<file path="config.mk">
export PLATFORM = ihp-sg13g2
export DESIGN_NAME = avg_gear_ctrl
export DESIGN_NICKNAME = d
export VERILOG_FILES = /design/src/rtl/avg_gear_ctrl.sv
export SDC_FILE = /design/constraint.sdc
export NUM_CORES = 1
export LEC_CHECK = 0
export BUFFER_PORTS_ARGS = -buffer_cell sg13g2_buf_1
export CORE_UTILIZATION = 61
export CTS_BUF_LIST = sg13g2_buf_8
export CTS_CLUSTER_DIAMETER = 150
export DETAILED_ROUTE_END_ITERATION = 10
export PLACE_DENSITY = 0.84
export REMOVE_ABC_BUFFERS = 1
export SYNTH_ARGS = -nofsm -noshare
export SYNTH_HDL_FRONTEND = slang
export SYNTH_SLANG_ARGS = --single-unit
</file>
<file path="constraint.sdc">
create_clock -name clk -period 2.8 [get_ports clk]
set_input_delay 0.42 -clock clk [delete_from_list [all_inputs] [get_ports clk]]
set_output_delay 0.42 -clock clk [all_outputs]
set_load 0.02 [all_outputs]
</file>
<file path="src/rtl/avg_gear_ctrl.sv">
// Gear-shift sequencer for the AGC DC-removal averager: clears the accumulator,
// steps the averaging shift from fast acquisition to tracking, re-acquires on mean jumps.
module avg_gear_ctrl #(
    parameter int DW        = 16,
    parameter int K_START   = 4,
    parameter int K_STEP    = 2,
    parameter int K_FINAL   = 10,
    parameter int DWELL     = 256,
    parameter int WIN       = 64,
    parameter int RETRIG_TH = 1024
) (
    input  logic          clk,
    input  logic          reset_n,
    input  logic          ce,
    input  logic          start,
    input  logic          freeze,
    input  logic [DW-1:0] mean,
    output logic [3:0]    k_out,
    output logic          acc_clr,
    output logic          avg_ce,
    output logic          busy,
    output logic          settled,
    output logic          retrig,
    output logic [7:0]    retrig_cnt
);

    typedef enum logic [1:0] {IDLE, CLEAR, ACQ, TRACK} state_t;

    localparam int DCW = (DWELL > 1) ? $clog2(DWELL) : 1;
    localparam int WCW = (WIN > 1) ? $clog2(WIN) : 1;

    localparam logic [DCW-1:0] DWELL_LAST = DCW'(DWELL - 1);
    localparam logic [WCW-1:0] WIN_LAST   = WCW'(WIN - 1);
    localparam logic [3:0]     K_START_L  = 4'(K_START);
    localparam logic [3:0]     K_FINAL_L  = 4'(K_FINAL);
    localparam logic [4:0]     K_FINAL_W  = 5'(K_FINAL);
    localparam logic [4:0]     K_STEP_W   = 5'(K_STEP);
    localparam logic [DW:0]    TH_W       = (DW+1)'(RETRIG_TH);

    state_t         state;
    logic [DCW-1:0] dwell_cnt;
    logic [WCW-1:0] win_cnt;
    logic [DW-1:0]  snap;

    logic           qual;
    logic [4:0]     k_sum;
    logic [3:0]     k_next;
    logic [DW:0]    diff;
    logic [DW:0]    mag;
    logic           jump;

    assign qual   = ce & ~freeze;
    assign avg_ce = qual;

    // Next gear, widened so K_FINAL near 15 cannot wrap the 4-bit shift.
    always_comb begin
        k_sum  = {1'b0, k_out} + K_STEP_W;
        k_next = (k_sum >= K_FINAL_W) ? K_FINAL_L : k_sum[3:0];
    end

    // One extra bit keeps |mean - snap| exact over the full signed range.
    always_comb begin
        diff = {mean[DW-1], mean} - {snap[DW-1], snap};
        mag  = diff[DW] ? (~diff + (DW+1)'(1)) : diff;
        jump = (mag > TH_W);
    end

    always_ff @(posedge clk or negedge reset_n) begin
        if (!reset_n) begin
            state      <= IDLE;
            k_out      <= K_START_L;
            acc_clr    <= 1'b0;
            busy       <= 1'b0;
            settled    <= 1'b0;
            retrig     <= 1'b0;
            retrig_cnt <= 8'd0;
            dwell_cnt  <= '0;
            win_cnt    <= '0;
            snap       <= '0;
        end else begin
            retrig <= 1'b0;
            if (start) begin
                state     <= CLEAR;
                k_out     <= K_START_L;
                acc_clr   <= 1'b1;
                busy      <= 1'b1;
                settled   <= 1'b0;
                dwell_cnt <= '0;
                win_cnt   <= '0;
            end else begin
                case (state)
                    IDLE: ;
                    CLEAR: begin
                        state   <= ACQ;
                        acc_clr <= 1'b0;
                    end
                    ACQ: begin
                        if (qual) begin
                            if (dwell_cnt == DWELL_LAST) begin
                                dwell_cnt <= '0;
                                k_out     <= k_next;
                                if (k_next == K_FINAL_L) begin
                                    state   <= TRACK;
                                    busy    <= 1'b0;
                                    settled <= 1'b1;
                                    snap    <= mean;
                                    win_cnt <= '0;
                                end
                            end else begin
                                dwell_cnt <= dwell_cnt + DCW'(1);
                            end
                        end
                    end
                    TRACK: begin
                        if (qual) begin
                            if (win_cnt == WIN_LAST) begin
                                win_cnt <= '0;
                                snap    <= mean;
                                // Re-acquire without clearing: the accumulator keeps its history.
                                if (jump) begin
                                    state      <= ACQ;
                                    k_out      <= K_START_L;
                                    busy       <= 1'b1;
                                    settled    <= 1'b0;
                                    retrig     <= 1'b1;
                                    dwell_cnt  <= '0;
                                    retrig_cnt <= (retrig_cnt != 8'hFF) ? retrig_cnt + 8'd1
                                                                        : retrig_cnt;
                                end
                            end else begin
                                win_cnt <= win_cnt + WCW'(1);
                            end
                        end
                    end
                    default: state <= IDLE;
                endcase
            end
        end
    end

endmodule

</file>
==> results of run 1 <==
worst max path at each step:
stage	startpoint	endpoint	slack [ns]
floorplan	mean[6]	busy$_DFFE_PN0P_	0.54
global placement	mean[1]	busy$_DFFE_PN0P_	0.23
detailed placement	mean[1]	busy$_DFFE_PN0P_	0.15
CTS	mean[1]	busy$_DFFE_PN0P_	0.34
global route	mean[1]	busy$_DFFE_PN0P_	0.13
finish	mean[1]	busy$_DFFE_PN0P_	0.29
flip-flops by register name, summed over array words and instances (netlist names):
signal and cells:
retrig_cnt 8, busy 1, snap 16, win_cnt 6, settled 1, state 2, dwell_cnt 8, retrig 1
k_out 4, acc_clr 1
critical path, cell delays in order:
cell	delay, ns
buf_1	0.09
nand2b_2	0.12
a21oi_2	0.06
or4_1	0.27
a21o_2	0.17
a221oi_1	0.20
o21ai_1	0.11
a221oi_1	0.21
nand3_1	0.22
a221oi_1	0.40
nand3b_1	0.17
a21o_1	0.11
metrics by stage:
step	total power, uW	utilization
4_1_cts	1440	0.6700
3_5_place_dp	1038	0.6483
6_report	1437	0.6700
2_1_floorplan	995.9	-
3_3_place_gp	1034	0.6483
5_1_grt	1482	0.6700
area by class of cell:
| type | count | area [um^2] | area share |
|---|---|---|---|
| Multi-Input combinational cell | 334 | 3451 | 0.5275 |
| Sequential cell | 48 | 2351 | 0.3594 |
| Timing Repair Buffer | 53 | 384.7 | 0.05879 |
| Clock buffer | 9 | 212.3 | 0.03245 |
| Inverter | 26 | 143.3 | 0.02191 |
power breakdown:
| group | switching, uW | internal (uW) |
|---|---|---|
| Combinational | 69.4 | 38.6 |
| Clock | 169 | 236 |
| Sequential | 3.11 | 920 |
| Total | 242 | 1200 |
logic make-up (layout without fill, tap and decap cells):
| family | Yosys count | count (layout) |
|---|---|---|
| compound gates | 98 | 98 |
| xor+xnor | 11 | 11 |
| simple gates | 205 | 205 |
| flops | 48 | 48 |
| buf+inv | 45 | 88 |
| mux | 20 | 20 |
per-layer routing:
layer	GRT usage	share of wire
Metal4	0	0.045
Metal3	0.1322	0.43
Metal5	0	0
Metal2	0.2291	0.52
cell usage in the layout (no fill, tap or decap), types with 4 or more instances in the layout:
cell,netlist,routed
inv_1,25,25
nor3_1,23,23
nand3b_1,7,7
nor2b_1,11,11
buf_1,14,53
nand2b_2,4,4
a21o_1,16,16
and3_1,5,5
o21ai_1,33,33
a221oi_1,13,13
nand4_1,6,6
dfrbpq_1,48,48
nand2_1,45,45
nor2_1,25,25
nand3_1,21,21
and2_1,9,9
a22oi_1,4,4
mux2_1,20,20
buf_8,0,9
nand2b_1,29,29
a21oi_1,27,27
or3_1,4,4
xnor2_1,8,8
nor4_1,6,6
a21oi_2,4,4
==> flow_metrics.env, run 1 <==
export IMPL_leakage_uw=0.2307
export IMPL_drt_iter0_markers=352
export IMPL_synth_compound_area_frac=0.1724
export IMPL_setup_viol=0
export IMPL_ys_flop_type="dfrbpq_1"
export IMPL_antenna_cells=0
export IMPL_wl_metal2_um=5842
export IMPL_cts_setup_buffers=0
export IMPL_holdPathStages=2
export IMPL_grt_pass1_vias=3055
export IMPL_hold_viol=0
export IMPL_fin_crit_sh=0.8949
export IMPL_floorplan_die_area_um2=18230
export IMPL_vias=3138
export IMPL_grt_pass1_wl_um=18350
export IMPL_drv_cap=0
export IMPL_ys_warn_count=1
export IMPL_fin_setup_tns_ns=0
export IMPL_yosysMostFrequentCell="dfrbpq_1"
export IMPL_ant_nets=0
export IMPL_cts_hold_buf=0
export IMPL_io_buffers=37
export IMPL_synth_top_area_cell="dfrbpq_1"
export IMPL_ir_drop_mv=1.838
export IMPL_ys_top_cells_by_count="dfrbpq_1 (48), nand2_1 (45), o21ai_1 (33)"
export IMPL_min_to="k_out[0]$_DFFE_PN0P_"
export IMPL_clockBufferDepth=2
export IMPL_synthMuxAreaShare=0.05945
export IMPL_worstReg2RegEnd="busy$_DFFE_PN0P_"
export IMPL_clk_latency_ns=0.17
export IMPL_status="finished clean"
export IMPL_arrival_ns=2.56
export IMPL_clk_pin_slew_ns=0.03
export IMPL_grt_usage=0.08750
export IMPL_yosysSeqAreaShare=0.3853
export IMPL_coreArea_um2=9765
export IMPL_hold_class="flip-flop to flip-flop"
export IMPL_cts_resized=0
export IMPL_whs_ns=0.2795
export IMPL_r2r_start="snap[6]$_DFFE_PN0P_"
export IMPL_min_from="k_out[0]$_DFFE_PN0P_"
export IMPL_wire_per_inst_um=23.71
export IMPL_route_metal3_wl_um=4797
export IMPL_metal4_length_um=503
export IMPL_syn_inst=427
export IMPL_finalMaxSlewViolations=0
export IMPL_drive_gt1_frac=0.04894
export IMPL_ys_ff_latch=48
export IMPL_num_tap_cells=0
export IMPL_drv_fanout=0
export IMPL_placed_area_um2=6330
export IMPL_cts_inserted_buffers=9
export IMPL_ctsHtreeMaxLevel=3
export IMPL_synth_area_top_cells="dfrbpq_1 (39%), mux2_1 (5.9%), nand2_1 (5.4%)"
export IMPL_wirelength_um=11140
export IMPL_netlist_area_leader_share=0.3853
export IMPL_antenna_found_initial=0
export IMPL_final_cell_area_um2=6543
export IMPL_grt_max_degree=9
export IMPL_place_congestion=0.4545
export IMPL_row_count=26
export IMPL_power_density_nw_per_um2=219.6
export IMPL_synth_simple_area_share=0.3074
export IMPL_fillers=498
export IMPL_stdcell_count=470
export IMPL_syn_area_um2=6104
export IMPL_die_height_um=135.0
export IMPL_clkSinkCount=48
export IMPL_critical_path_class="input pin to flip-flop"
export IMPL_synth_cell_types=36
export IMPL_synth_xor_area_frac=0.02616
export IMPL_timing_final_ws_setup_ns=0.2942
export IMPL_dp_cells=461
export IMPL_io_pins=38
export IMPL_slew_headroom=0.8430
export IMPL_drtPass1Iterations=4
export IMPL_r2r_setup_slack_ns=0.45
export IMPL_fmax_ghz=0.3991
export IMPL_cts_tree="built"
export IMPL_skew_ns=0.004739
export IMPL_dp_hpwl_um=8584
export IMPL_rsz0062_at_grt="false"
export IMPL_worst_pin_slew_ns=0.3938
export IMPL_worstPathRequired_ns=2.86
export IMPL_synth_area_per_cell_um2=14.29
export IMPL_r2r_cells=11
export IMPL_synth_comb_area_leader="simple AND/OR/NAND/NOR gates"
export IMPL_critPathCaptureType="flip-flop"
export IMPL_drc=0
export IMPL_via_per_inst=6.677
export IMPL_area_growth_syn_to_layout_pct=7.194
export IMPL_die_w_um=135.0
export IMPL_start_util=0.6250
export IMPL_nets=493
export IMPL_start_kind="input pin"
export IMPL_layout_min_cycle_time_ns=2.506
export IMPL_root_buffer="buf_8"
export IMPL_grt_overflow_total=0
export IMPL_dp_slack_ns=0.1519
export IMPL_path_max_fanout=7
(Power assumes the default switching activity.)
==> run 2, diff against run 1 <==
clock period = 2.68 ns   (was 2.8 ns; I/O delays follow)
==> flow_metrics.env, run 2 (synthesis gave the netlist of run 1 again) <==
export IMPL_coreArea_um2=9765
export IMPL_wl_metal2_um=5519
export IMPL_arrival_ns=2.53
export IMPL_largest_reg_flops=16
export IMPL_fmax_ghz=0.4053
export IMPL_fin_setup_tns_ns=0
export IMPL_rsz0062_at_grt="false"
export IMPL_layout_min_cycle_time_ns=2.468
export IMPL_start_kind="input pin"
export IMPL_wirelength_um=10720
export IMPL_area_growth_syn_to_layout_pct=7.194
export IMPL_whs_ns=0.2728
export IMPL_drc=0
export IMPL_antenna_found_initial=0
export IMPL_die_height_um=135.0
export IMPL_min_to="k_out[0]$_DFFE_PN0P_"
export IMPL_grt_pass1_wl_um=17620
export IMPL_switching_share=0.1674
export IMPL_clockBufferDepth=2
export IMPL_antenna_cells=0
export IMPL_io_buffers=37
export IMPL_dp_slack_ns=0.04513
export IMPL_grt_max_degree=9
export IMPL_vias=3156
export IMPL_dp_hpwl_um=8464
export IMPL_row_count=26
export IMPL_p_comb_frac=0.074
export IMPL_regMostFlops="snap"
export IMPL_drv_fanout=0
export IMPL_cts_resized=0
export IMPL_ctsHtreeMaxLevel=3
export IMPL_worst_pin_slew_ns=0.4191
export IMPL_nets=493
export IMPL_via_per_inst=6.715
export IMPL_start_util=0.6250
export IMPL_skew_ns=0.003851
export IMPL_wire_per_inst_um=22.82
export IMPL_grt_overflow_total=0
export IMPL_clk_pin_slew_ns=0.03
export IMPL_hold_viol=0
export IMPL_min_from="k_out[0]$_DFFE_PN0P_"
export IMPL_drtPass1Iterations=4
export IMPL_critPathCaptureType="flip-flop"
export IMPL_switchingPower_uw=251.0
export IMPL_dr_max_layer_used="Metal4"
export IMPL_clkSinkCount=48
export IMPL_setup_viol=0
export IMPL_die_w_um=135.0
export IMPL_floorplan_die_area_um2=18230
export IMPL_r2r_cells=12
export IMPL_num_tap_cells=0
export IMPL_worstReg2RegEnd="busy$_DFFE_PN0P_"
export IMPL_most_common_layout_cells="buf_1 (53), dfrbpq_1 (48), nand2_1 (45), o21ai_1 (33), nand2b_1 (29)"
export IMPL_critical_path_class="input pin to flip-flop"
export IMPL_mostFrequentLayoutCell="buf_1"
export IMPL_drt_iter0_markers=274
export IMPL_grt_usage=0.08378
export IMPL_pwr_share_clk=0.282
export IMPL_ant_nets=0
export IMPL_ir_drop_mv=1.481
export IMPL_cts_hold_buf=0
export IMPL_hold_class="flip-flop to flip-flop"
export IMPL_cts_tree="built"
export IMPL_route_metal3_wl_um=4743
export IMPL_leakage_uw=0.2279
export IMPL_clk_latency_ns=0.18
export IMPL_grt_pass1_vias=3062
export IMPL_finalMaxSlewViolations=0
export IMPL_fin_crit_sh=0.9207
export IMPL_path_max_fanout=7
export IMPL_slew_headroom=0.8329
export IMPL_fillers=511
export IMPL_p_int_uw=1248
export IMPL_drv_cap=0
export IMPL_timing_final_ws_setup_ns=0.2125
export IMPL_r2r_start="snap[12]$_DFFE_PN0P_"
export IMPL_drive_gt1_frac=0.04894
export IMPL_p_seq_frac=0.644
export IMPL_largestRegisters="snap x16, dwell_cnt x8, retrig_cnt x8"
export IMPL_io_pins=38
export IMPL_status="finished clean"
export IMPL_cts_setup_buffers=0
export IMPL_power_density_nw_per_um2=229.2
export IMPL_holdPathStages=2
export IMPL_metal4_length_um=461
export IMPL_place_congestion=0.4551
export IMPL_r2r_setup_slack_ns=0.34
export IMPL_cts_inserted_buffers=9
export IMPL_root_buffer="buf_8"
export IMPL_worstPathRequired_ns=2.74
run 2: cell counts in the layout (fill, tap and decap cells not counted):
Identical to the previous run, type by type.
run 2: worst max-delay path, cell delays in order:
cell,delay (ns)
buf_1,0.10
nand2b_2,0.13
a21oi_2,0.06
or4_1,0.26
a21o_2,0.17
a221oi_1,0.19
o21ai_1,0.11
a221oi_1,0.21
nand3_1,0.22
a221oi_1,0.41
nand3b_1,0.17
a21o_1,0.11
run 2: worst max-delay path by stage:
stage	start	end	slack [ns]	cells after the start
finish	mean[1]	busy$_DFFE_PN0P_	0.21	12
global route	mean[12]	busy$_DFFE_PN0P_	0.005	12
CTS	mean[12]	busy$_DFFE_PN0P_	0.23	12
detailed placement	mean[12]	busy$_DFFE_PN0P_	0.05	12
global placement	mean[1]	busy$_DFFE_PN0P_	0.13	12
floorplan	mean[6]	busy$_DFFE_PN0P_	0.44	11
run 2: per-stage QoR:
stage | instance area (um^2) | utilization | instances | power [uW]
after CTS | 6543 | 0.6700 | 470 | 1505
after global routing | 6543 | 0.6700 | 470 | 1545
final | 6543 | 0.6700 | 470 | 1500
after floorplan | 5946 | - | 408 | 1041
after detailed placement | 6330 | 0.6483 | 461 | 1083
after global placement | 6330 | 0.6483 | 461 | 1080
run 2: routing by layer:
layer / vias up / track usage
Metal5: - / 0
Metal3: 101 / 0.1316
Metal2: 1435 / 0.2128
Metal1: 1620 / -
Metal4: 0 / 0
run 2: cell type report:
class | instances | area, um^2 | area share
Inverter | 26 | 143.3 | 0.02191
Multi-Input combinational cell | 334 | 3451 | 0.5275
Timing Repair Buffer | 53 | 384.7 | 0.05879
Sequential cell | 48 | 2351 | 0.3594
Clock buffer | 9 | 212.3 | 0.03245
run 2: power groups by stage:
stage,sequential (uW),combinational [uW],clock (uW)
3_5_place_dp,974,109,0
2_1_floorplan,975,65.2,0
5_1_grt,965,123,457
4_1_cts,965,110,430
3_3_place_gp,974,106,0
6_report,965,111,424
==> run 3, diff against run 2 <==
BUFFER_PORTS_ARGS = unset   (was -buffer_cell sg13g2_buf_1)
CORE_UTILIZATION = 65   (was 61)
DONT_BUFFER_PORTS = 1   (was unset)
PLACE_DENSITY = 0.85   (was 0.84)
==> flow_metrics.env, run 3 (synthesis gave the netlist of run 1 again) <==
export IMPL_status="finished clean"
export IMPL_via_per_inst=6.991
export IMPL_cts_inserted_buffers=9
export IMPL_mostFrequentLayoutCell="dfrbpq_1"
export IMPL_drv_cap=0
export IMPL_cts_tree="built"
export IMPL_cp_common_cell="a221oi_1"
export IMPL_area_growth_syn_to_layout_pct=1.724
export IMPL_clkSinkCount=48
export IMPL_dp_hpwl_um=7663
export IMPL_path_max_fanout=7
export IMPL_clockBufferDepth=2
export IMPL_largestRegisters="snap x16, dwell_cnt x8, retrig_cnt x8"
export IMPL_setup_viol=0
export IMPL_ctsHtreeMaxLevel=3
export IMPL_grt_usage=0.08193
export IMPL_most_common_layout_cells="dfrbpq_1 (48), nand2_1 (45), o21ai_1 (33), nand2b_1 (29), a21oi_1 (27)"
export IMPL_rsz0062_at_grt="false"
export IMPL_arrival_ns=2.48
export IMPL_crit_buf_inv=0
export IMPL_cts_resized=0
export IMPL_fmax_ghz=0.4130
export IMPL_die_height_um=131.9
export IMPL_hold_viol=0
export IMPL_dp_cells=415
export IMPL_place_congestion=0.4690
export IMPL_nets=447
export IMPL_critical_path_class="input pin to flip-flop"
export IMPL_critPathCaptureType="flip-flop"
export IMPL_power_density_nw_per_um2=236.3
export IMPL_cts_hold_buf=0
export IMPL_clk_latency_ns=0.17
export IMPL_skew_ns=0.003067
export IMPL_slew_headroom=0.8287
export IMPL_vias=2964
export IMPL_drive_gt1_frac=0.05425
export IMPL_grt_max_degree=49
export IMPL_leakage_uw=0.2137
export IMPL_regMostFlops="snap"
export IMPL_crit_path_cell_trace="nand2b_2 -> a21oi_2 -> or4_1 -> a21o_2 -> a221oi_1 -> o21ai_1 -> a221oi_1 -> nand3_1 -> a221oi_1 -> nand3b_1 -> a21o_1"
export IMPL_ant_nets=0
export IMPL_layout_min_cycle_time_ns=2.421
export IMPL_antenna_found_initial=0
export IMPL_worstPathRequired_ns=2.74
export IMPL_root_buffer="buf_8"
export IMPL_grt_overflow_total=0
export IMPL_num_tap_cells=0
export IMPL_die_w_um=131.9
export IMPL_crit_family="compound AO/OA/AOI/OAI gates"
export IMPL_io_pins=38
export IMPL_fin_setup_tns_ns=0
export IMPL_row_count=25
export IMPL_critPathSlowestCell="a221oi_1"
export IMPL_cts_setup_buffers=0
export IMPL_stdcell_count=424
export IMPL_slowest_delay_ns=0.43
export IMPL_finalMaxSlewViolations=0
export IMPL_wirelength_um=10060
export IMPL_wire_per_inst_um=23.74
export IMPL_floorplan_die_area_um2=17400
export IMPL_coreArea_um2=9117
export IMPL_io_buffers=0
export IMPL_grt_pass1_wl_um=16620
export IMPL_hold_class="input pin to flip-flop"
export IMPL_drv_fanout=0
export IMPL_start_kind="input pin"
export IMPL_ir_drop_mv=2.654
export IMPL_worst_pin_slew_ns=0.4295
export IMPL_drtPass1Iterations=4
export IMPL_clk_pin_slew_ns=0.03
export IMPL_antenna_cells=0
export IMPL_drt_iter0_markers=218
export IMPL_fin_crit_sh=0.9034
export IMPL_start_util=0.6695
export IMPL_grt_pass1_vias=2848
export IMPL_drc=0
export IMPL_largest_reg_flops=16
==> run 3: cell count changes in the layout (fill, tap and decap cells not counted), sizes merged <==
cell	before	now
buf	62	16
==> run 3: worst register-to-register path: stages, from the launching register on <==
cell and delay (ns):
dfrbpq_1 0.20, nand2b_1 0.14, a221oi_1 0.22, a21o_1 0.17
nor3_1 0.06, a221oi_1 0.20, o21ai_1 0.12, a221oi_1 0.22
nand3_1 0.23, a221oi_1 0.43, nand3b_1 0.17, a21o_1 0.11
==> run 3: area by class of cell <==
cell class                      instances  area (um^2)
Clock buffer                            9        212.3
Fill cell                             424         2908
Timing Repair Buffer                    7        50.80
Multi-Input combinational cell        334         3451
Sequential cell                        48         2351
Inverter                               26        143.3
==> run 3: final timing paths <==
kind                                        start                      to  slack, ns  cells after the start
hold reg to reg            win_cnt[2]$_DFFE_PN0P_  win_cnt[2]$_DFFE_PN0P_       0.30                      1
hold / removal                              start    k_out[1]$_DFFE_PN0P_       0.29                      1
min in group asynchronous                 reset_n    snap[14]$_DFFE_PN0P_       0.33                      0
max in group asynchronous                 reset_n     snap[6]$_DFFE_PN0P_       2.32                      0
setup / recovery                          mean[0]        busy$_DFFE_PN0P_       0.26                     11
setup reg to reg              snap[6]$_DFFE_PN0P_        busy$_DFFE_PN0P_       0.30                     11
==> run 3: where the power goes <==
part | switching [uW] | internal (uW)
Clock | 170 | 247
Combinational | 50.0 | 33.7
Sequential | 4.53 | 962
==> run 3: stage by stage <==
stage / setup slack (ns) / util / total power [uW] / area [um^2] / hold slack [ns]
CTS: 0.2920 / 0.6810 / 1476 / 6209 / 0.2801
detailed placement: 0.1152 / 0.6577 / 1057 / 5997 / 0.2891
finish: 0.2589 / 0.6810 / 1467 / 6209 / 0.2890
global route: 0.1157 / 0.6810 / 1519 / 6209 / 0.2777
floorplan: 0.4430 / - / 1041 / 5946 / 0.2696
global placement: 0.2291 / 0.6577 / 1056 / 5997 / 0.2830
==> run 3: routing by layer <==
| layer | global-route usage | wire, um | vias to the layer above |
|---|---|---|---|
| Metal4 | 0 | 364 | 3 |
| Metal5 | 0 | 19 | - |
| Metal1 | - | - | 1530 |
| Metal2 | 0.2082 | 5201 | 1351 |
| Metal3 | 0.1293 | 4478 | 80 |
